This design was run with a modified .lib file in place of the original IHP SG13G2 PDK's. Gate delays, capacitances and power were changed (see the excerpt below), so these are not the results of the original IHP SG13G2. The PDK's .lef, .gds and wire RC files are unchanged.

**src/rtl/bcd_counter.sv**
```systemverilog
// ---------------------------------------------------------------------------
// bcd_counter
//   Multi-digit BCD counter with a prescaled count tick and a free-running,
//   time-multiplexed digit scanner that feeds a downstream bcd_deco.
//
//   Optional feature macro: BCD_COUNTER_DOWN_EN
//     defined   : DIR selects up (0) or down (1) counting on each tick.
//     undefined : DIR is ignored and the counter only counts up.
//
//   Ports
//     CLK      in  1          rising-edge clock
//     RST_N    in  1          asynchronous active-low reset
//     EN       in  1          count enable, gates the prescaler
//     CLR      in  1          synchronous clear (highest priority)
//     LOAD     in  1          synchronous load, digits >9 saturate to 9
//     LOAD_VAL in  4*DIGITS   load value, digit 0 in bits [3:0]
//     DIR      in  1          0 = up, 1 = down (macro build only)
//     VALUE    out 4*DIGITS   registered BCD count
//     NUM      out 4          VALUE digit at the current scan index
//     DIG_SEL  out DIGITS     active-low one-hot digit select
//     TC       out 1          one-cycle terminal-count pulse
// ---------------------------------------------------------------------------
module bcd_counter #(
   parameter int DIGITS   = 4,
   parameter int PRESCALE = 50000,
   parameter int SCAN_DIV = 1000
) (
   input  logic                  CLK,
   input  logic                  RST_N,
   input  logic                  EN,
   input  logic                  CLR,
   input  logic                  LOAD,
   input  logic [4*DIGITS-1:0]   LOAD_VAL,
   input  logic                  DIR,
   output logic [4*DIGITS-1:0]   VALUE,
   output logic [3:0]            NUM,
   output logic [DIGITS-1:0]     DIG_SEL,
   output logic                  TC
);

   localparam int VW = 4 * DIGITS;
   localparam int PW = (PRESCALE > 1) ? $clog2(PRESCALE) : 1;
   localparam int SW = (SCAN_DIV > 1) ? $clog2(SCAN_DIV) : 1;
   localparam int IW = (DIGITS > 1) ? $clog2(DIGITS) : 1;

   localparam logic [PW-1:0] PRE_MAX  = PW'(PRESCALE - 1);
   localparam logic [SW-1:0] SDIV_MAX = SW'(SCAN_DIV - 1);
   localparam logic [IW-1:0] IDX_MAX  = IW'(DIGITS - 1);
   localparam logic [VW-1:0] ALL_NINE = {DIGITS{4'h9}};
   localparam logic [DIGITS-1:0] SEL_ONE = DIGITS'(1'b1);

   // Clamp every loaded digit into the legal BCD range.
   function automatic logic [VW-1:0] sat_load(input logic [VW-1:0] v);
      logic [VW-1:0] r;
      r = '0;
      for (int i = 0; i < DIGITS; i++) begin
         r[4*i +: 4] = (v[4*i +: 4] > 4'd9) ? 4'd9 : v[4*i +: 4];
      end
      return r;
   endfunction

   // Ripple-carry BCD increment; 9 rolls to 0 and carries upward.
   function automatic logic [VW-1:0] bcd_inc(input logic [VW-1:0] v);
      logic [VW-1:0] r;
      logic          carry;
      r     = v;
      carry = 1'b1;
      for (int i = 0; i < DIGITS; i++) begin
         if (carry) begin
            if (v[4*i +: 4] == 4'd9) begin
               r[4*i +: 4] = 4'd0;
            end else begin
               r[4*i +: 4] = v[4*i +: 4] + 4'd1;
               carry       = 1'b0;
            end
         end else begin
            r[4*i +: 4] = v[4*i +: 4];
         end
      end
      return r;
   endfunction

`ifdef BCD_COUNTER_DOWN_EN
   // Ripple-borrow BCD decrement; 0 rolls to 9 and borrows upward.
   function automatic logic [VW-1:0] bcd_dec(input logic [VW-1:0] v);
      logic [VW-1:0] r;
      logic          borrow;
      r      = v;
      borrow = 1'b1;
      for (int i = 0; i < DIGITS; i++) begin
         if (borrow) begin
            if (v[4*i +: 4] == 4'd0) begin
               r[4*i +: 4] = 4'd9;
            end else begin
               r[4*i +: 4] = v[4*i +: 4] - 4'd1;
               borrow      = 1'b0;
            end
         end else begin
            r[4*i +: 4] = v[4*i +: 4];
         end
      end
      return r;
   endfunction
`endif

   logic [PW-1:0]     pre_r;
   logic [VW-1:0]     value_r;
   logic              tc_r;
   logic [SW-1:0]     sdiv_r;
   logic [IW-1:0]     idx_r;
   logic [DIGITS-1:0] dig_sel_r;

   logic              tick_s;
   logic [VW-1:0]     step_s;
   logic              wrap_s;
   logic [IW-1:0]     idx_next_s;
   logic [3:0]        num_s;

   assign tick_s = EN && (pre_r == PRE_MAX);

   // Next count on a tick, and whether that step wraps the whole counter.
   always_comb begin
      step_s = bcd_inc(value_r);
      wrap_s = (value_r == ALL_NINE);
`ifdef BCD_COUNTER_DOWN_EN
      if (DIR) begin
         step_s = bcd_dec(value_r);
         wrap_s = (value_r == {VW{1'b0}});
      end else begin
         step_s = bcd_inc(value_r);
         wrap_s = (value_r == ALL_NINE);
      end
`endif
   end

`ifndef BCD_COUNTER_DOWN_EN
   logic unused_dir_s;
   assign unused_dir_s = DIR;
`endif

   // Prescaler: restarts on clear/load, freezes while EN is low.
   always_ff @(posedge CLK or negedge RST_N) begin
      if (!RST_N) begin
         pre_r <= {PW{1'b0}};
      end else if (CLR || LOAD) begin
         pre_r <= {PW{1'b0}};
      end else if (EN) begin
         pre_r <= (pre_r == PRE_MAX) ? {PW{1'b0}} : pre_r + PW'(1'b1);
      end else begin
         pre_r <= pre_r;
      end
   end

   // Count register and terminal-count pulse; clear/load discard a tick.
   always_ff @(posedge CLK or negedge RST_N) begin
      if (!RST_N) begin
         value_r <= {VW{1'b0}};
         tc_r    <= 1'b0;
      end else if (CLR) begin
         value_r <= {VW{1'b0}};
         tc_r    <= 1'b0;
      end else if (LOAD) begin
         value_r <= sat_load(LOAD_VAL);
         tc_r    <= 1'b0;
      end else if (tick_s) begin
         value_r <= step_s;
         tc_r    <= wrap_s;
      end else begin
         value_r <= value_r;
         tc_r    <= 1'b0;
      end
   end

   // Scan index after the current divider cycle.
   always_comb begin
      if (sdiv_r == SDIV_MAX) begin
         idx_next_s = (idx_r == IDX_MAX) ? {IW{1'b0}} : idx_r + IW'(1'b1);
      end else begin
         idx_next_s = idx_r;
      end
   end

   // Free-running scanner; the select is registered alongside the index
   // so NUM (muxed from idx_r) and DIG_SEL always move on the same edge.
   always_ff @(posedge CLK or negedge RST_N) begin
      if (!RST_N) begin
         sdiv_r    <= {SW{1'b0}};
         idx_r     <= {IW{1'b0}};
         dig_sel_r <= ~SEL_ONE;
      end else begin
         sdiv_r    <= (sdiv_r == SDIV_MAX) ? {SW{1'b0}} : sdiv_r + SW'(1'b1);
         idx_r     <= idx_next_s;
         dig_sel_r <= ~(SEL_ONE << idx_next_s);
      end
   end

   // Digit mux for the decoder.
   always_comb begin
      num_s = 4'd0;
      for (int i = 0; i < DIGITS; i++) begin
         num_s = (idx_r == IW'(i)) ? value_r[4*i +: 4] : num_s;
      end
   end

   assign VALUE   = value_r;
   assign TC      = tc_r;
   assign DIG_SEL = dig_sel_r;
   assign NUM     = num_s;

endmodule

```
**config.mk**
```make
export PLATFORM = ihp-sg13g2
export DESIGN_NAME = bcd_counter
export DESIGN_NICKNAME = d
export VERILOG_FILES = /design/src/rtl/bcd_counter.sv
export SDC_FILE = /design/constraint.sdc
export NUM_CORES = 1
export LEC_CHECK = 0
export BUFFER_PORTS_ARGS = -buffer_cell sg13g2_buf_1
export CORE_MARGIN = 25
export CORE_UTILIZATION = 50
export CTS_CLUSTER_SIZE = 4
export DETAILED_ROUTE_END_ITERATION = 10
export HOLD_SLACK_MARGIN = 0.05
export LIB_FILES = /design/modified/sg13g2_stdcell_typ_1p20V_25C.lib
export PLACE_DENSITY = 0.77
export SLEW_MARGIN = 0
export SYNTH_ARGS = -nofsm -noshare
export SYNTH_HDL_FRONTEND = slang
export SYNTH_SLANG_ARGS = --single-unit
```
**constraint.sdc**
```tcl
create_clock -name CLK -period 1.4 [get_ports CLK]
set_clock_uncertainty 0.1 [all_clocks]
set_input_delay 0 -clock CLK [delete_from_list [all_inputs] [get_ports CLK]]
set_output_delay 0 -clock CLK [all_outputs]
set_load 0.02 [all_outputs]
```
**ihp-sg13g2_excerpts/config.mk**
```make
# Excerpt of ihp-sg13g2/config.mk
# A value set with ?= is a default, which the design's own settings replace.
export DONT_USE_CELLS += \
sg13g2_lgcp_1 \
sg13g2_sighold \
sg13g2_slgcp_1 \
sg13g2_dfrbp_2
export IO_PLACER_V ?= Metal2
export IO_PLACER_H ?= Metal3
export CORE_MARGIN ?= 17.5
export PLACE_DENSITY ?= 0.65
export MIN_ROUTING_LAYER    ?= Metal2
export MAX_ROUTING_LAYER    ?= Metal5
```
**ihp-sg13g2_excerpts/tech.lef**
```lef
# Excerpt of ihp-sg13g2/lef/sg13g2_tech.lef
LAYER Metal2
  TYPE ROUTING ;
  DIRECTION VERTICAL ;
  PITCH 0.48 ;
  WIDTH 0.20 ;
END Metal2
LAYER Metal3
  TYPE ROUTING ;
  DIRECTION HORIZONTAL ;
  PITCH 0.42 ;
  WIDTH 0.20 ;
END Metal3
LAYER Metal4
  TYPE ROUTING ;
  DIRECTION VERTICAL ;
  PITCH 0.48 ;
  WIDTH 0.20 ;
END Metal4
LAYER Metal5
  TYPE ROUTING ;
  DIRECTION HORIZONTAL ;
  PITCH 0.42 ;
  WIDTH 0.20 ;
END Metal5
# Excerpt of ihp-sg13g2/lef/sg13g2_stdcell.lef
SITE CoreSite
  CLASS CORE ;
  SIZE 0.48 BY 3.78 ;
END CoreSite
```
**ihp-sg13g2_excerpts/setRC.tcl**
```tcl
# Excerpt of ihp-sg13g2/setRC.tcl
# Resistance in kohm and capacitance in pF, per um of wire. Final timing uses extracted values instead.
set_layer_rc -layer Metal2 -resistance 2.53519E-03 -capacitance 1.69121E-04
set_layer_rc -layer Metal3 -resistance 1.54329E-03 -capacitance 1.82832E-04
set_layer_rc -layer Metal4 -resistance 6.31424E-04 -capacitance 1.66454E-04
set_layer_rc -layer Metal5 -resistance 6.84051E-04 -capacitance 8.57431E-05
set_wire_rc -signal -resistance 2.07259E-03 -capacitance 1.73072E-04
set_wire_rc -clock -resistance 2.48603E-03 -capacitance 1.44812E-04
```
**ihp-sg13g2_excerpts/modified/cells.lib**
```liberty
/* modified .lib: these are not the original PDK's values */
/* Excerpt of the modified library that the flow read. Cells: for some kinds of gate, the type with
   the most total area after synthesis of the first run. It also covers part of the worst setup path
   after synthesis of the first run. Some of that path's arcs have their delay table, with only the
   index points near the path's slews and loads. Of an arc's conditions, only those that set its
   delay on the path are kept. Further tables are examples, with their first few index points only.
   Everything else is left out. */
/* /design/modified/sg13g2_stdcell_typ_1p20V_25C.lib (modified) */
library (sg13g2_stdcell_typ_1p20V_25C) {
  delay_model : table_lookup;
  capacitive_load_unit (1,pf);
  leakage_power_unit : "1pW";
  time_unit : "1ns";
  voltage_unit : "1V";
  nom_voltage : 1.2;
  power_lut_template (POWER_7x7ds1) {
    variable_1 : input_transition_time;
    variable_2 : total_output_net_capacitance;
  }
  lu_table_template (TIMING_DELAY_7x7ds1) {
    variable_1 : input_net_transition;
    variable_2 : total_output_net_capacitance;
  }
  power_lut_template (passive_POWER_7x1ds1) {
    variable_1 : input_transition_time;
  }
  cell (sg13g2_a21oi_1) {
    area : 9.072;
    cell_leakage_power : 88.1473;
    pin (Y) {
      direction : "output";
      function : "!((A1*A2)+B1)";
      max_capacitance : 0.3;
      timing () {
        related_pin : "A1";
        timing_sense : negative_unate;
        timing_type : combinational;
        cell_rise (TIMING_DELAY_7x7ds1) {
          index_1 ("0.0186, 0.0966");
          index_2 ("0.001, 0.0234, 0.039");
          values ( \
            "0.0337753, 0.128666, 0.19349", \
            "0.0523064, 0.152037, 0.217166" \
          );
        }
      }
    }
    pin (A1) {
      direction : "input";
      capacitance : 0.0036167;
    }
    pin (A2) {
      direction : "input";
      capacitance : 0.00365939;
    }
    pin (B1) {
      direction : "input";
      capacitance : 0.00345395;
    }
  }
  cell (sg13g2_and2_1) {
    area : 9.072;
    cell_leakage_power : 79.8138;
    pin (X) {
      direction : "output";
      function : "(A*B)";
      max_capacitance : 0.3;
    }
    pin (A) {
      direction : "input";
      capacitance : 0.00251713;
    }
    pin (B) {
      direction : "input";
      capacitance : 0.00251076;
    }
  }
  cell (sg13g2_and3_2) {
    area : 12.7008;
    pin (X) {
      direction : "output";
      function : "(A*B*C)";
      max_capacitance : 0.6;
      timing () {
        related_pin : "A";
        timing_sense : positive_unate;
        timing_type : combinational;
        cell_rise (TIMING_DELAY_7x7ds1) {
          index_1 ("0.0186, 0.0966");
          index_2 ("0.001, 0.0468");
          values ( \
            "0.112059, 0.200639", \
            "0.146686, 0.235933" \
          );
        }
      }
    }
    pin (A) {
      direction : "input";
      capacitance : 0.00252892;
    }
    pin (B) {
      direction : "input";
      capacitance : 0.00249872;
    }
    pin (C) {
      direction : "input";
      capacitance : 0.00250256;
    }
  }
  cell (sg13g2_buf_1) {
    area : 7.2576;
    cell_leakage_power : 65.087;
    pin (X) {
      direction : "output";
      function : "A";
      max_capacitance : 0.3;
      timing () {
        related_pin : "A";
        timing_sense : positive_unate;
        timing_type : combinational;
        cell_rise (TIMING_DELAY_7x7ds1) {
          index_1 ("0.0186, 0.0966, 0.174");
          index_2 ("0.001, 0.0234");
          values ( \
            "0.0288265, 0.0668827", \
            "0.0481251, 0.0865522", \
            "0.060197, 0.0990518" \
          );
        }
      }
    }
    pin (A) {
      direction : "input";
      capacitance : 0.00258026;
    }
  }
  cell (sg13g2_dfrbpq_1) {
    area : 48.9888;
    cell_leakage_power : 219.522;
    pin (Q) {
      direction : "output";
      function : "IQ";
      max_capacitance : 0.3;
      timing () {
        related_pin : "CLK";
        timing_sense : non_unate;
        timing_type : rising_edge;
        cell_rise (TIMING_DELAY_7x7ds1) {
          index_1 ("0.0186, 0.0966");
          index_2 ("0.001, 0.0234");
          values ( \
            "0.12036, 0.170598", \
            "0.14929, 0.199971" \
          );
        }
      }
    }
    pin (CLK) {
      direction : "input";
      capacitance : 0.00285277;
      internal_power () {
        rise_power (passive_POWER_7x1ds1) {
          index_1 ("0.0186, 0.0966");
          values ( \
            "0.00905838, 0.00874161" \
          );
        }
      }
    }
    pin (D) {
      direction : "input";
      capacitance : 0.00146221;
    }
    pin (RESET_B) {
      direction : "input";
      capacitance : 0.00523926;
    }
    ff (IQ,IQN) {
      clear : "RESET_B'";
      clocked_on : "CLK";
      next_state : "D";
    }
  }
  cell (sg13g2_inv_1) {
    area : 5.4432;
    cell_leakage_power : 32.1316;
    pin (Y) {
      direction : "output";
      function : "!(A)";
      max_capacitance : 0.3;
      timing () {
        related_pin : "A";
        timing_sense : negative_unate;
        timing_type : combinational;
        cell_rise (TIMING_DELAY_7x7ds1) {
          index_1 ("0.0186, 0.0966");
          index_2 ("0.001, 0.0234");
          values ( \
            "0.0141896, 0.0585789", \
            "0.027485, 0.0878915" \
          );
        }
      }
    }
    pin (A) {
      direction : "input";
      capacitance : 0.00260938;
    }
  }
  cell (sg13g2_mux4_1) {
    area : 38.1024;
    cell_leakage_power : 218.538;
    pin (X) {
      direction : "output";
      function : "(A0*(!S0*!S1))+(A1*(S0*!S1))+(A2*(!S0*S1))+(A3*(S0*S1))";
      max_capacitance : 0.3;
      timing () {
        related_pin : "A0";
        timing_sense : positive_unate;
        timing_type : combinational;
        cell_rise (TIMING_DELAY_7x7ds1) {
          index_1 ("0.0186, 0.0966");
          index_2 ("0.001, 0.0234");
          values ( \
            "0.0838707, 0.132477", \
            "0.103972, 0.15266" \
          );
        }
      }
    }
    pin (A0) {
      direction : "input";
      capacitance : 0.00322758;
    }
    pin (A1) {
      direction : "input";
      capacitance : 0.0032013;
    }
    pin (A2) {
      direction : "input";
      capacitance : 0.00322602;
    }
    pin (A3) {
      direction : "input";
      capacitance : 0.00329766;
    }
    pin (S0) {
      direction : "input";
      capacitance : 0.00956858;
    }
    pin (S1) {
      direction : "input";
      capacitance : 0.00582094;
    }
  }
  cell (sg13g2_nand2_2) {
    area : 10.8864;
    pin (Y) {
      direction : "output";
      function : "!(A*B)";
      max_capacitance : 0.6;
      timing () {
        related_pin : "B";
        timing_sense : negative_unate;
        timing_type : combinational;
        cell_fall (TIMING_DELAY_7x7ds1) {
          index_1 ("0.0966, 0.174, 0.3294, 0.6408");
          index_2 ("0.001, 0.0468, 0.078");
          values ( \
            "0.0590762, 0.175258, 0.244482", \
            "0.0728481, 0.207754, 0.280115", \
            "0.0900608, 0.261106, 0.342153", \
            "0.112423, 0.344514, 0.444021" \
          );
        }
      }
    }
    pin (A) {
      direction : "input";
      capacitance : 0.00670994;
    }
    pin (B) {
      direction : "input";
      capacitance : 0.00685576;
    }
  }
  cell (sg13g2_nand3_1) {
    area : 9.072;
    cell_leakage_power : 50.5672;
    pin (Y) {
      direction : "output";
      function : "!(A*B*C)";
      max_capacitance : 0.3;
    }
    pin (A) {
      direction : "input";
      capacitance : 0.00345572;
    }
    pin (B) {
      direction : "input";
      capacitance : 0.00361139;
    }
    pin (C) {
      direction : "input";
      capacitance : 0.003575;
    }
  }
  cell (sg13g2_nand4_1) {
    area : 10.8864;
    pin (Y) {
      direction : "output";
      function : "!(A*B*C*D)";
      max_capacitance : 0.3;
      timing () {
        related_pin : "C";
        timing_sense : negative_unate;
        timing_type : combinational;
        cell_fall (TIMING_DELAY_7x7ds1) {
          index_1 ("0.0186, 0.0966, 0.174");
          index_2 ("0.001, 0.0234, 0.039");
          values ( \
            "0.0815654, 0.264827, 0.39101", \
            "0.107985, 0.295715, 0.422327", \
            "0.126446, 0.322565, 0.449892" \
          );
        }
      }
    }
    pin (A) {
      direction : "input";
      capacitance : 0.00344524;
    }
    pin (B) {
      direction : "input";
      capacitance : 0.00361241;
    }
    pin (C) {
      direction : "input";
      capacitance : 0.00363488;
    }
    pin (D) {
      direction : "input";
      capacitance : 0.00359921;
    }
  }
  cell (sg13g2_nor2_1) {
    area : 7.2576;
    cell_leakage_power : 32.3402;
    pin (Y) {
      direction : "output";
      function : "!(A+B)";
      max_capacitance : 0.3;
      internal_power () {
        related_pin : "B";
        rise_power (POWER_7x7ds1) {
          index_1 ("0.0186, 0.0966");
          index_2 ("0.001, 0.0234");
          values ( \
            "0.00148145, 0.00175854", \
            "0.00142613, 0.00159055" \
          );
        }
      }
    }
    pin (A) {
      direction : "input";
      capacitance : 0.00316231;
    }
    pin (B) {
      direction : "input";
      capacitance : 0.00303582;
    }
  }
  cell (sg13g2_nor4_2) {
    area : 21.7728;
    pin (Y) {
      direction : "output";
      function : "!(A+B+C+D)";
      max_capacitance : 0.6;
      timing () {
        related_pin : "D";
        timing_sense : negative_unate;
        timing_type : combinational;
        cell_rise (TIMING_DELAY_7x7ds1) {
          index_1 ("0.0186, 0.0966, 0.174");
          index_2 ("0.001, 0.0468");
          values ( \
            "0.0367369, 0.200549", \
            "0.0510569, 0.215663", \
            "0.0616019, 0.231773" \
          );
        }
      }
    }
    pin (A) {
      direction : "input";
      capacitance : 0.00598924;
    }
    pin (B) {
      direction : "input";
      capacitance : 0.00594585;
    }
    pin (C) {
      direction : "input";
      capacitance : 0.00589894;
    }
    pin (D) {
      direction : "input";
      capacitance : 0.00575533;
    }
  }
  cell (sg13g2_o21ai_1) {
    area : 9.072;
    cell_leakage_power : 54.4552;
    pin (Y) {
      direction : "output";
      function : "!((A1+A2)*B1)";
      max_capacitance : 0.3;
      timing () {
        related_pin : "A1";
        timing_sense : negative_unate;
        timing_type : combinational;
        cell_rise (TIMING_DELAY_7x7ds1) {
          index_1 ("0.0186, 0.0966");
          index_2 ("0.001, 0.0234, 0.039");
          values ( \
            "0.0621626, 0.207973, 0.307815", \
            "0.0886739, 0.23811, 0.338215" \
          );
        }
      }
      internal_power () {
        related_pin : "B1";
        rise_power (POWER_7x7ds1) {
          index_1 ("0.0186, 0.0966, 0.174");
          index_2 ("0.001, 0.0234");
          values ( \
            "0.00103568, 0.00134975", \
            "0.000941892, 0.00120541", \
            "0.00103257, 0.00111695" \
          );
        }
      }
    }
    pin (A1) {
      direction : "input";
      capacitance : 0.00337155;
    }
    pin (A2) {
      direction : "input";
      capacitance : 0.0033406;
    }
    pin (B1) {
      direction : "input";
      capacitance : 0.00320963;
    }
  }
  cell (sg13g2_or4_1) {
    area : 14.5152;
    cell_leakage_power : 98.0461;
    pin (X) {
      direction : "output";
      function : "(A+B+C+D)";
      max_capacitance : 0.3;
      timing () {
        related_pin : "A";
        timing_sense : positive_unate;
        timing_type : combinational;
        cell_rise (TIMING_DELAY_7x7ds1) {
          index_1 ("0.0186, 0.0966, 0.174");
          index_2 ("0.001, 0.0234");
          values ( \
            "0.0466095, 0.0946618", \
            "0.0763347, 0.124281", \
            "0.0968753, 0.145674" \
          );
        }
      }
    }
    pin (A) {
      direction : "input";
      capacitance : 0.00217379;
    }
    pin (B) {
      direction : "input";
      capacitance : 0.00209761;
    }
    pin (C) {
      direction : "input";
      capacitance : 0.00207009;
    }
    pin (D) {
      direction : "input";
      capacitance : 0.00200112;
    }
  }
  cell (sg13g2_xnor2_1) {
    area : 14.5152;
    cell_leakage_power : 97.3835;
    pin (Y) {
      direction : "output";
      function : "!(A^B)";
      max_capacitance : 0.3;
      timing () {
        related_pin : "B";
        timing_sense : positive_unate;
        timing_type : combinational;
        when : "A";
        cell_fall (TIMING_DELAY_7x7ds1) {
          index_1 ("0.0186, 0.0966");
          index_2 ("0.001, 0.0234");
          values ( \
            "0.0755369, 0.17135", \
            "0.109156, 0.207502" \
          );
        }
      }
    }
    pin (A) {
      direction : "input";
      capacitance : 0.00612775;
    }
    pin (B) {
      direction : "input";
      capacitance : 0.00554626;
    }
  }
}
```
# results with the modified .lib
### Cells and area after synthesis of the first run, for the excerpt's cell types

Cells by type
* dfrbpq_1: count 49, area of all instances 2400.5 sq um
* nor2_1: count 35, area of all instances 254.0 sq um
* o21ai_1: count 26, area of all instances 235.9 sq um
* xnor2_1: count 14, area of all instances 203.2 sq um
* nand3_1: count 17, area of all instances 154.2 sq um
* mux4_1: count 4, area of all instances 152.4 sq um
* nand4_1: count 13, area of all instances 141.5 sq um
* inv_1: count 25, area of all instances 136.1 sq um
* a21oi_1: count 14, area of all instances 127.0 sq um
* buf_1: count 11, area of all instances 79.8 sq um
* and2_1: count 5, area of all instances 45.4 sq um
* nor4_2: count 2, area of all instances 43.5 sq um
* or4_1: count 3, area of all instances 43.5 sq um
* and3_2: count 1, area of all instances 12.7 sq um
* nand2_2: count 1, area of all instances 10.9 sq um
* types not in the excerpt (15): count 103, area of all instances 1094.0 sq um
* all cells: count 323, area of all instances 5134.7 sq um

### Slew, load and delay along the worst setup path after synthesis of the first run

OpenSTA, ideal clock, no wires.

* path type: register -> register
* clock arrival at the launching flip-flop: 0.0000 ns

Arc by arc
* dfrbpq_1: pins CLK->Q, transitions rise->rise, input transition 0.0000 ns, fanout 4, output load 0.0150 pF, cell delay 0.1449 ns
* and3_2: pins A->X, transitions rise->rise, input transition 0.0547 ns, fanout 4, output load 0.0144 pF, cell delay 0.1541 ns
* nand4_1: pins C->Y, transitions rise->fall, input transition 0.0561 ns, fanout 3, output load 0.0119 pF, cell delay 0.1842 ns
* nor4_2: pins D->Y, transitions fall->rise, input transition 0.1711 ns, fanout 9, output load 0.0348 pF, cell delay 0.1866 ns
* nand2_2: pins B->Y, transitions rise->fall, input transition 0.2078 ns, fanout 2, output load 0.0087 pF, cell delay 0.1005 ns
* xnor2_1: pins B->Y, transitions fall->fall, input transition 0.0640 ns, fanout 1, output load 0.0015 pF, cell delay 0.0972 ns

* arrival time: 0.8675 ns
* data required time: 1.2037 ns
* setup slack: 0.3362 ns

# results with the modified .lib
==> flow_summary.ini, run 1 <==
[cts]
tritoncts = done
h-tree-depth = 3
cts_sinks = 49
cts-root-buf = buf_4
clk_pin_slew_ns = 0.03
cts_buffers = 9
clk_latency_ns = 0.13
cts.path.max_buffers = 2

[pwr]
power.total_uw = 2320
vdd_ir_drop_max_v = 0.00628
p_leak_uw = 0.135
power.density_mw_per_mm2 = 371

[yosys]
ys_types = 30
ys_ff_latch = 49
avgSynthCellArea_sq_um = 15.9
synth_nets = 345
syn-instance-count = 323
yosysTopAreaCellShare = 0.467
ys_top_cells_by_area = dfrbpq_1, nor2_1, o21ai_1
yosysTopAreaCell = dfrbpq_1
yosys_warnings = 1
ys_seq_area_frac = 0.467
syn_area_sq_mm = 0.00513

[grt]
grt_pass1_wl_um = 17000
grt_overflow = 0
grt_max_degree = 9
antenna_found_initial = 0
grt_usage = 0.0634
grt_pass1_vias = 2644

[timing]
fin_crit_sh = 0.940
fin_ws_ns = 0.0844
fin_tns_setup_ns = 0
drv_slew = 0
setup-violations-final = 0
timing_hold_violations_final = 0
rsz0062_at_grt = false
worstMarginPinSlew_ns = 0.308
max_clock_freq_mhz = 760
relSlewSlack = 0.877
drv_fanout = 0
fin_crit_ns = 1.32

[layout]
final_cell_mix = buf_1, dfrbpq_1, nor2_1
postLayoutCellArea_sq_mm = 0.00626
layout.nets = 449
drive_above_1_share = 0.0486
layout_commonest_cell = buf_1
antenna_cells = 0
fin_util = 0.632
area_growth_pct = 21.9

[drt]
ant_nets = 0
via_per_inst = 6.27
first_iter_violations = 219
wl_um = 10700
wire_per_inst_um = 24.8
vias = 2709
route.detailed.drc = 0
dr.pass1.iters = 4

[die]
ioPinCount = 47
die-area_sq_mm = 0.0229
tapCellCount = 0
core_sq_mm = 0.00991
initial_core_util = 0.518
fp-row-count = 26
die_h_um = 151
die_w_um = 151

[place]
pre_cts_ws_ns = 0.226
gp_congestion = 0.494
post_dp_cell_area_sq_mm = 0.00556
port_buffers = 45
place_hpwl_um = 7740

[run]
maxCapViolCount = 0

[worst_hold_path]
hp-class = in2reg

[setup_path]
crit_path_end_kind = register
critPathLaunchType = register
arrival_ns = 1.26
worst-path-max-fanout = 8
crit_type = reg2reg
crit_required_ns = 1.34
reg2reg_slack_ns = 0.08

[run_status]
status = completed
[stage by stage]
step	cells	hold slack (ns)
finish	432	0.0874
global route	432	0.105
CTS	425	0.0770
detailed placement	381	0.0343
global placement	381	0.0307
floorplan	323	-0.0253
[layer usage]
layer | routed length (um) | up-vias | global-route usage
Metal2 | 5650 | 1217 | 0.166
Metal5 | 63 | - | 0
Metal1 | - | 1389 | -
Metal4 | 543 | 4 | 0.000387
Metal3 | 4470 | 99 | 0.0953
[power by group]
part | internal [uW] | switching, uW
sequential | 1570 | 25.8
combinational | 69.2 | 128
clock | 201 | 331
total | 1840 | 485
[final timing paths]
check | endpoint | cells past startpoint | startpoint
max in group asynchronous | pre_r[12] | 5 | RST_N
worst min register to register | sdiv_r[0] | 1 | sdiv_r[0]
worst max-delay path | VALUE[0] | 7 | pre_r[0]
min in group asynchronous | VALUE[13] | 2 | RST_N
worst max register to register | VALUE[0] | 7 | pre_r[0]
worst min-delay path | pre_r[8] | 5 | LOAD
[timing repair]
item | CTS | global route
resized for setup | 0 | 0
setup buffers | 0 | 7
setup endpoints to repair | 0 | 3
hold endpoints to repair | 28 | 0
hold buffers | 28 | 0
[cells in the mapped netlist]
master    count
a21o_1        3
a21oi_1      14
a221oi_1      6
a22oi_1       2
and2_1        5
and3_1        2
and3_2        1
and4_1        2
buf_1        11
dfrbpq_1     49
inv_1        25
mux2_1        4
mux4_1        4
nand2_1      18
nand2_2       1
nand2b_1      6
nand3_1      17
nand3b_1      2
nand4_1      13
nor2_1       35
nor2b_1      16
nor3_1       16
nor4_1        9
nor4_2        2
o21ai_1      26
or2_1         4
or3_1         2
or4_1         3
xnor2_1      14
xor2_1       11
[registers in the layout, summed over array words and instances (netlist names)]
signal and count:
TC 1, VALUE 16, DIG_SEL 4, sdiv_r 10
pre_r 16, idx_r 2
[critical path, cell delays in order, from the launching register on]
cell,delay (ns)
dfrbpq_1,0.18
nand3_1,0.15
or2_1,0.12
buf_1,0.08
nor3_1,0.16
xnor2_1,0.11
a221oi_1,0.11
dlygate4sd3_1,0.22
[area by class of cell]
| class | count | area (sq um) |
|---|---|---|
| Fill cell | 509 | 3650 |
| Clock buffer | 16 | 194 |
| Sequential cell | 49 | 2400 |
| Timing Repair Buffer | 104 | 1010 |
| Inverter | 25 | 136 |
| Multi-Input combinational cell | 238 | 2520 |
[kinds of logic after synthesis]
kind of cell / after synthesis / share of synthesized area
buf+inv: 36 / 0.0421
flops: 49 / 0.467
simple gates: 154 / 0.277
compound gates: 51 / 0.0993
xor+xnor: 25 / 0.0707
mux: 8 / 0.0438
(Power assumes the default switching activity.)
==> inputs of run 2 (changes only) <==
--- a/config.mk
+++ b/config.mk
@@ -13,6 +13,7 @@
 export HOLD_SLACK_MARGIN = 0.05
 export LIB_FILES = /design/modified/sg13g2_stdcell_typ_1p20V_25C.lib
 export PLACE_DENSITY = 0.77
+export RECOVER_POWER = 100
 export SLEW_MARGIN = 0
 export SYNTH_ARGS = -nofsm -noshare
 export SYNTH_HDL_FRONTEND = slang
# results with the modified .lib
==> flow_summary.ini, run 2 (same netlist as run 1, synthesis figures left out) <==
[timing]
fin_ws_ns = 0.0829
relSlewSlack = 0.871
fin_crit_ns = 1.32
fin_crit_sh = 0.941
max_clock_freq_mhz = 759
rsz0062_at_grt = false
worstMarginPinSlew_ns = 0.322
drv_slew = 0
setup-violations-final = 0
drv_fanout = 0
timing_hold_violations_final = 0
fin_tns_setup_ns = 0

[cts]
cts-root-buf = buf_4
clk_latency_ns = 0.13
tritoncts = done
cts_sinks = 49
h-tree-depth = 3
clk_pin_slew_ns = 0.03
cts.path.max_buffers = 2
cts_resized = 0
cts_buffers = 9

[die]
die_w_um = 151
core_sq_mm = 0.00991
tapCellCount = 0
die-area_sq_mm = 0.0229
ioPinCount = 47
fp-row-count = 26
initial_core_util = 0.518
die_h_um = 151

[drt]
ant_nets = 0
dr.pass1.iters = 4
wl_um = 10800
via_per_inst = 6.30
first_iter_violations = 211
route.detailed.drc = 0
vias = 2722
wire_per_inst_um = 24.9

[place]
port_buffers = 45
pre_cts_ws_ns = 0.226
post_dp_cell_area_sq_mm = 0.00556
place_hpwl_um = 7740
gp_congestion = 0.494
dp_cells = 381

[setup_path]
reg2reg_depth = 7
crit_path_end_kind = register
reg2reg_slack_ns = 0.08
rr_endpoint = VALUE[0]
worstReg2RegStart = pre_r[0]
crit_required_ns = 1.34
critPathLaunchType = register
arrival_ns = 1.26
worst-path-max-fanout = 8
crit_type = reg2reg

[pwr]
p_leak_uw = 0.135
vdd_ir_drop_max_v = 0.00627
power.density_mw_per_mm2 = 372

[grt]
antenna_found_initial = 0
use_metal3 = 0.0953
use_metal4 = 0.000387
grt_use_metal2 = 0.166
busiest_layer = Metal2
grt_usage = 0.0634
grt_pass1_vias = 2644
grt_overflow = 0
grt_pass1_wl_um = 17000
grt_max_degree = 9

[layout]
antenna_cells = 0
layout_commonest_cell = buf_1
postLayoutCellArea_sq_mm = 0.00625
area_growth_pct = 21.7
drive_above_1_share = 0.0417
layout.cells.non_filler = 432
final_cell_mix = buf_1, dfrbpq_1, nor2_1
layout.nets = 449

[worst_hold_path]
holdPathEnd = pre_r[8]
hold_start = LOAD
hp-class = in2reg
whs_path_depth = 5

[run]
maxCapViolCount = 0

[run_status]
status = completed
-- run 2: cell types whose count changed in the layout (fill, tap and decap cells not counted) --
| cell | previous run | this run |
|---|---|---|
| nor4_2 | 2 | 1 |
| and3_1 | 2 | 3 |
| and3_2 | 1 | 0 |
| nor4_1 | 9 | 10 |
| buf_2 | 8 | 7 |
| buf_1 | 75 | 76 |
-- run 2: layout make-up --
| class | count | area (sq um) |
|---|---|---|
| multi-input combinational | 238 | 2510 |
| fill | 512 | 3660 |
| clock buffer | 16 | 194 |
| timing repair buffer | 104 | 1010 |
| inverter | 25 | 136 |
| sequential | 49 | 2400 |
-- run 2: per-stage QoR --
stage | util | power, uW | hold WS [ns]
CTS | 0.627 | 2340 | 0.0770
global placement | 0.561 | 1770 | 0.0307
detailed placement | 0.561 | 1770 | 0.0343
floorplan | - | 1690 | -0.0253
global route | 0.631 | 2420 | 0.105
finish | 0.631 | 2320 | 0.0884
-- run 2: layer usage --
layer,up-vias,wire length (um)
Metal1,1387,-
Metal2,1232,5680
Metal3,100,4520
Metal4,3,530
Metal5,-,27
-- run 2: worst max-delay path by stage --
stage | startpoint | to | slack [ns] | depth (start not counted)
after floorplan | sdiv_r[0] | idx_r[1] | 0.34 | 5
after global placement | pre_r[5] | pre_r[13] | 0.27 | 5
after detailed placement | pre_r[5] | pre_r[13] | 0.23 | 5
after CTS | VALUE[0] | VALUE[8] | 0.05 | 6
after global routing | pre_r[0] | VALUE[0] | 0.006 | 7
final | pre_r[0] | VALUE[0] | 0.08 | 7
-- run 2: repair_timing --
action	CTS	global route
setup buffers	0	7
setup endpoints to repair	0	3
endpoints found under the hold margin	28	0
hold buffers	28	0
-- run 2: critical path, cell delays in order (launching register included) --
cell and delay, ns:
dfrbpq_1 0.18, nand3_1 0.15, or2_1 0.12, buf_1 0.08
nor3_1 0.16, xnor2_1 0.11, a221oi_1 0.11, dlygate4sd3_1 0.22
-- run 2: power by group --
group / internal (uW) / switching (uW)
clock: 201 / 331
combinational: 69.2 / 128
sequential: 1570 / 26.4
==> inputs of run 3 (changes only) <==
--- a/config.mk
+++ b/config.mk
@@ -5,6 +5,7 @@
 export SDC_FILE = /design/constraint.sdc
 export NUM_CORES = 1
 export LEC_CHECK = 0
+export ABC_AREA = 1
 export BUFFER_PORTS_ARGS = -buffer_cell sg13g2_buf_1
 export CORE_MARGIN = 25
 export CORE_UTILIZATION = 50
@@ -12,7 +13,7 @@
 export DETAILED_ROUTE_END_ITERATION = 10
 export HOLD_SLACK_MARGIN = 0.05
 export LIB_FILES = /design/modified/sg13g2_stdcell_typ_1p20V_25C.lib
-export PLACE_DENSITY = 0.77
+export PLACE_DENSITY = 0.76
 export RECOVER_POWER = 100
 export SLEW_MARGIN = 0
 export SYNTH_ARGS = -nofsm -noshare
# results with the modified .lib
==> flow_summary.ini, run 3 <==
[drt]
dr.pass1.iters = 4
via_per_inst = 5.73
ant_nets = 0
first_iter_violations = 232
wire_per_inst_um = 21.4
wl_um = 11000
route.detailed.drc = 0
vias = 2952

[grt]
busiest_layer = Metal2
grt_pass1_vias = 3015
antenna_found_initial = 0
grt_overflow = 0
use_metal3 = 0.103
grt_usage = 0.0671
grt_use_metal2 = 0.170
use_metal4 = 0.00405
grt_pass1_wl_um = 18400
grt_max_degree = 9

[timing]
timing_hold_violations_final = 0
fin_tns_setup_ns = 0
fin_crit_sh = 0.793
worstMarginPinSlew_ns = 0.215
relSlewSlack = 0.914
rsz0062_at_grt = false
setup-violations-final = 0
drv_slew = 0
max_clock_freq_mhz = 900
fin_crit_ns = 1.11
drv_fanout = 0

[layout]
layout.nets = 532
drive_above_1_share = 0.0466
antenna_cells = 0
final_cell_mix = nor2_1, inv_1, buf_1
layout_commonest_cell = nor2_1
postLayoutCellArea_sq_mm = 0.00634
area_growth_pct = 18.1

[place]
place_hpwl_um = 7850
gp_congestion = 0.580
post_dp_cell_area_sq_mm = 0.00577
port_buffers = 45

[yosys]
syn_area_sq_mm = 0.00537
netlist_top_cells_count = nor2_1, inv_1, dfrbpq_1, nor3_1, a21oi_1
yosysTopAreaCellShare = 0.447
avgSynthCellArea_sq_um = 13.0
yosys_warnings = 1
ys_top_cells_by_area = dfrbpq_1, nor2_1, inv_1
yosysTopAreaCell = dfrbpq_1
yosysMostFrequentCell = nor2_1
ys.flop_type = dfrbpq_1
syn-instance-count = 413
ys_seq_area_frac = 0.447
ys_types = 28
synth_nets = 435
ys_ff_latch = 49

[run]
maxCapViolCount = 0

[worst_hold_path]
whs_path_depth = 1
hp-class = reg2reg

[setup_path]
reg2reg_depth = 11
critPathBufInv = 5
crit_type = in2reg
slowest_stage = dlygate4sd3_1
worst-path-stages = 10
crit_path_end_kind = register
worst-path-max-fanout = 8
crit_required_ns = 1.34
path_delay_family = buffers and inverters
path_cells = dlygate4sd3_1 > buf_1 > nor2_1 > inv_1 > nor4_1 > a21oi_1 > dlygate4sd3_1 > inv_1 > nor3_1 > nor2_1
critPathLaunchType = primary input
max_stage_delay_ns = 0.22
arrival_ns = 1.05

[die]
die_h_um = 154
fp-row-count = 27
core_sq_mm = 0.0105
ioPinCount = 47
initial_core_util = 0.510
die_w_um = 154
tapCellCount = 0
die-area_sq_mm = 0.0236

[run_status]
status = completed

[pwr]
power.density_mw_per_mm2 = 400
power.total_uw = 2540
p_leak_uw = 0.148
vdd_ir_drop_max_v = 0.00548

[cts]
h-tree-depth = 3
cts_buffers = 9
cts.path.max_buffers = 2
tritoncts = done
cts_sinks = 49
clk_pin_slew_ns = 0.03
cts-root-buf = buf_4
clk_latency_ns = 0.13
cts_resized = 0
-- run 3: changes by cell type in the layout (fill, tap and decap cells not counted), sizes merged, moves of 13 or more --
cell	change
nor3	+27
inv	+58
buf	-16
o21ai	-25
nor2	+97
nand3	-13
-- run 3: per-layer routing --
layer / wire length, um / share of wire
Metal2: 5560 / 0.51
Metal4: 396 / 0.036
Metal3: 5050 / 0.46
Metal5: 0 / 0
-- run 3: final cells by class --
cell class	count	area (sq um)
clock buffer	16	194
fill	581	4190
inverter	83	457
multi-input combinational	277	2370
sequential	49	2400
timing repair buffer	90	925
-- run 3: power by group --
part           switching (uW)  internal [uW]  total [uW]
clock                     331            200         531
combinational             228            108         337
sequential               64.5           1600        1670
total                     624           1910        2540
-- run 3: path summary, 6_finish.rpt --
| path | start | to | slack [ns] |
|---|---|---|---|
| max | CLR | VALUE[13] | 0.29 |
| min reg2reg | sdiv_r[0] | sdiv_r[0] | 0.11 |
| max in group asynchronous | RST_N | sdiv_r[4] | 0.72 |
| min | sdiv_r[0] | sdiv_r[0] | 0.11 |
| max reg2reg | pre_r[1] | VALUE[12] | 0.31 |
| min in group asynchronous | RST_N | VALUE[15] | 0.18 |
-- run 3: kinds of logic after synthesis --
| kind of cell | Yosys count | synth area share |
|---|---|---|
| DFF | 49 | 0.447 |
| and+or+nand+nor | 230 | 0.363 |
| xor gates and xnor gates | 8 | 0.0216 |
| buffers and inverters | 87 | 0.0949 |
| AOI/OAI and AO/OA | 39 | 0.0732 |
-- run 3: what timing repair did --
item | 4_1_cts | 5_1_grt
setup buffers | 0 | 0
hold buffers | 30 | 0
hold endpoints to repair | 30 | 0
-- run 3: stage by stage --
stage / worst slack, ns / hold WS (ns) / util / instances
6_report: 0.289 / 0.111 / 0.602 / 515
5_1_grt: 0.182 / 0.112 / 0.602 / 515
4_1_cts: 0.416 / 0.118 / 0.613 / 515
3_5_place_dp: 0.443 / 0.0428 / 0.548 / 469
3_3_place_gp: 0.451 / 0.0372 / 0.548 / 469
2_1_floorplan: 0.569 / -0.0290 / - / 413
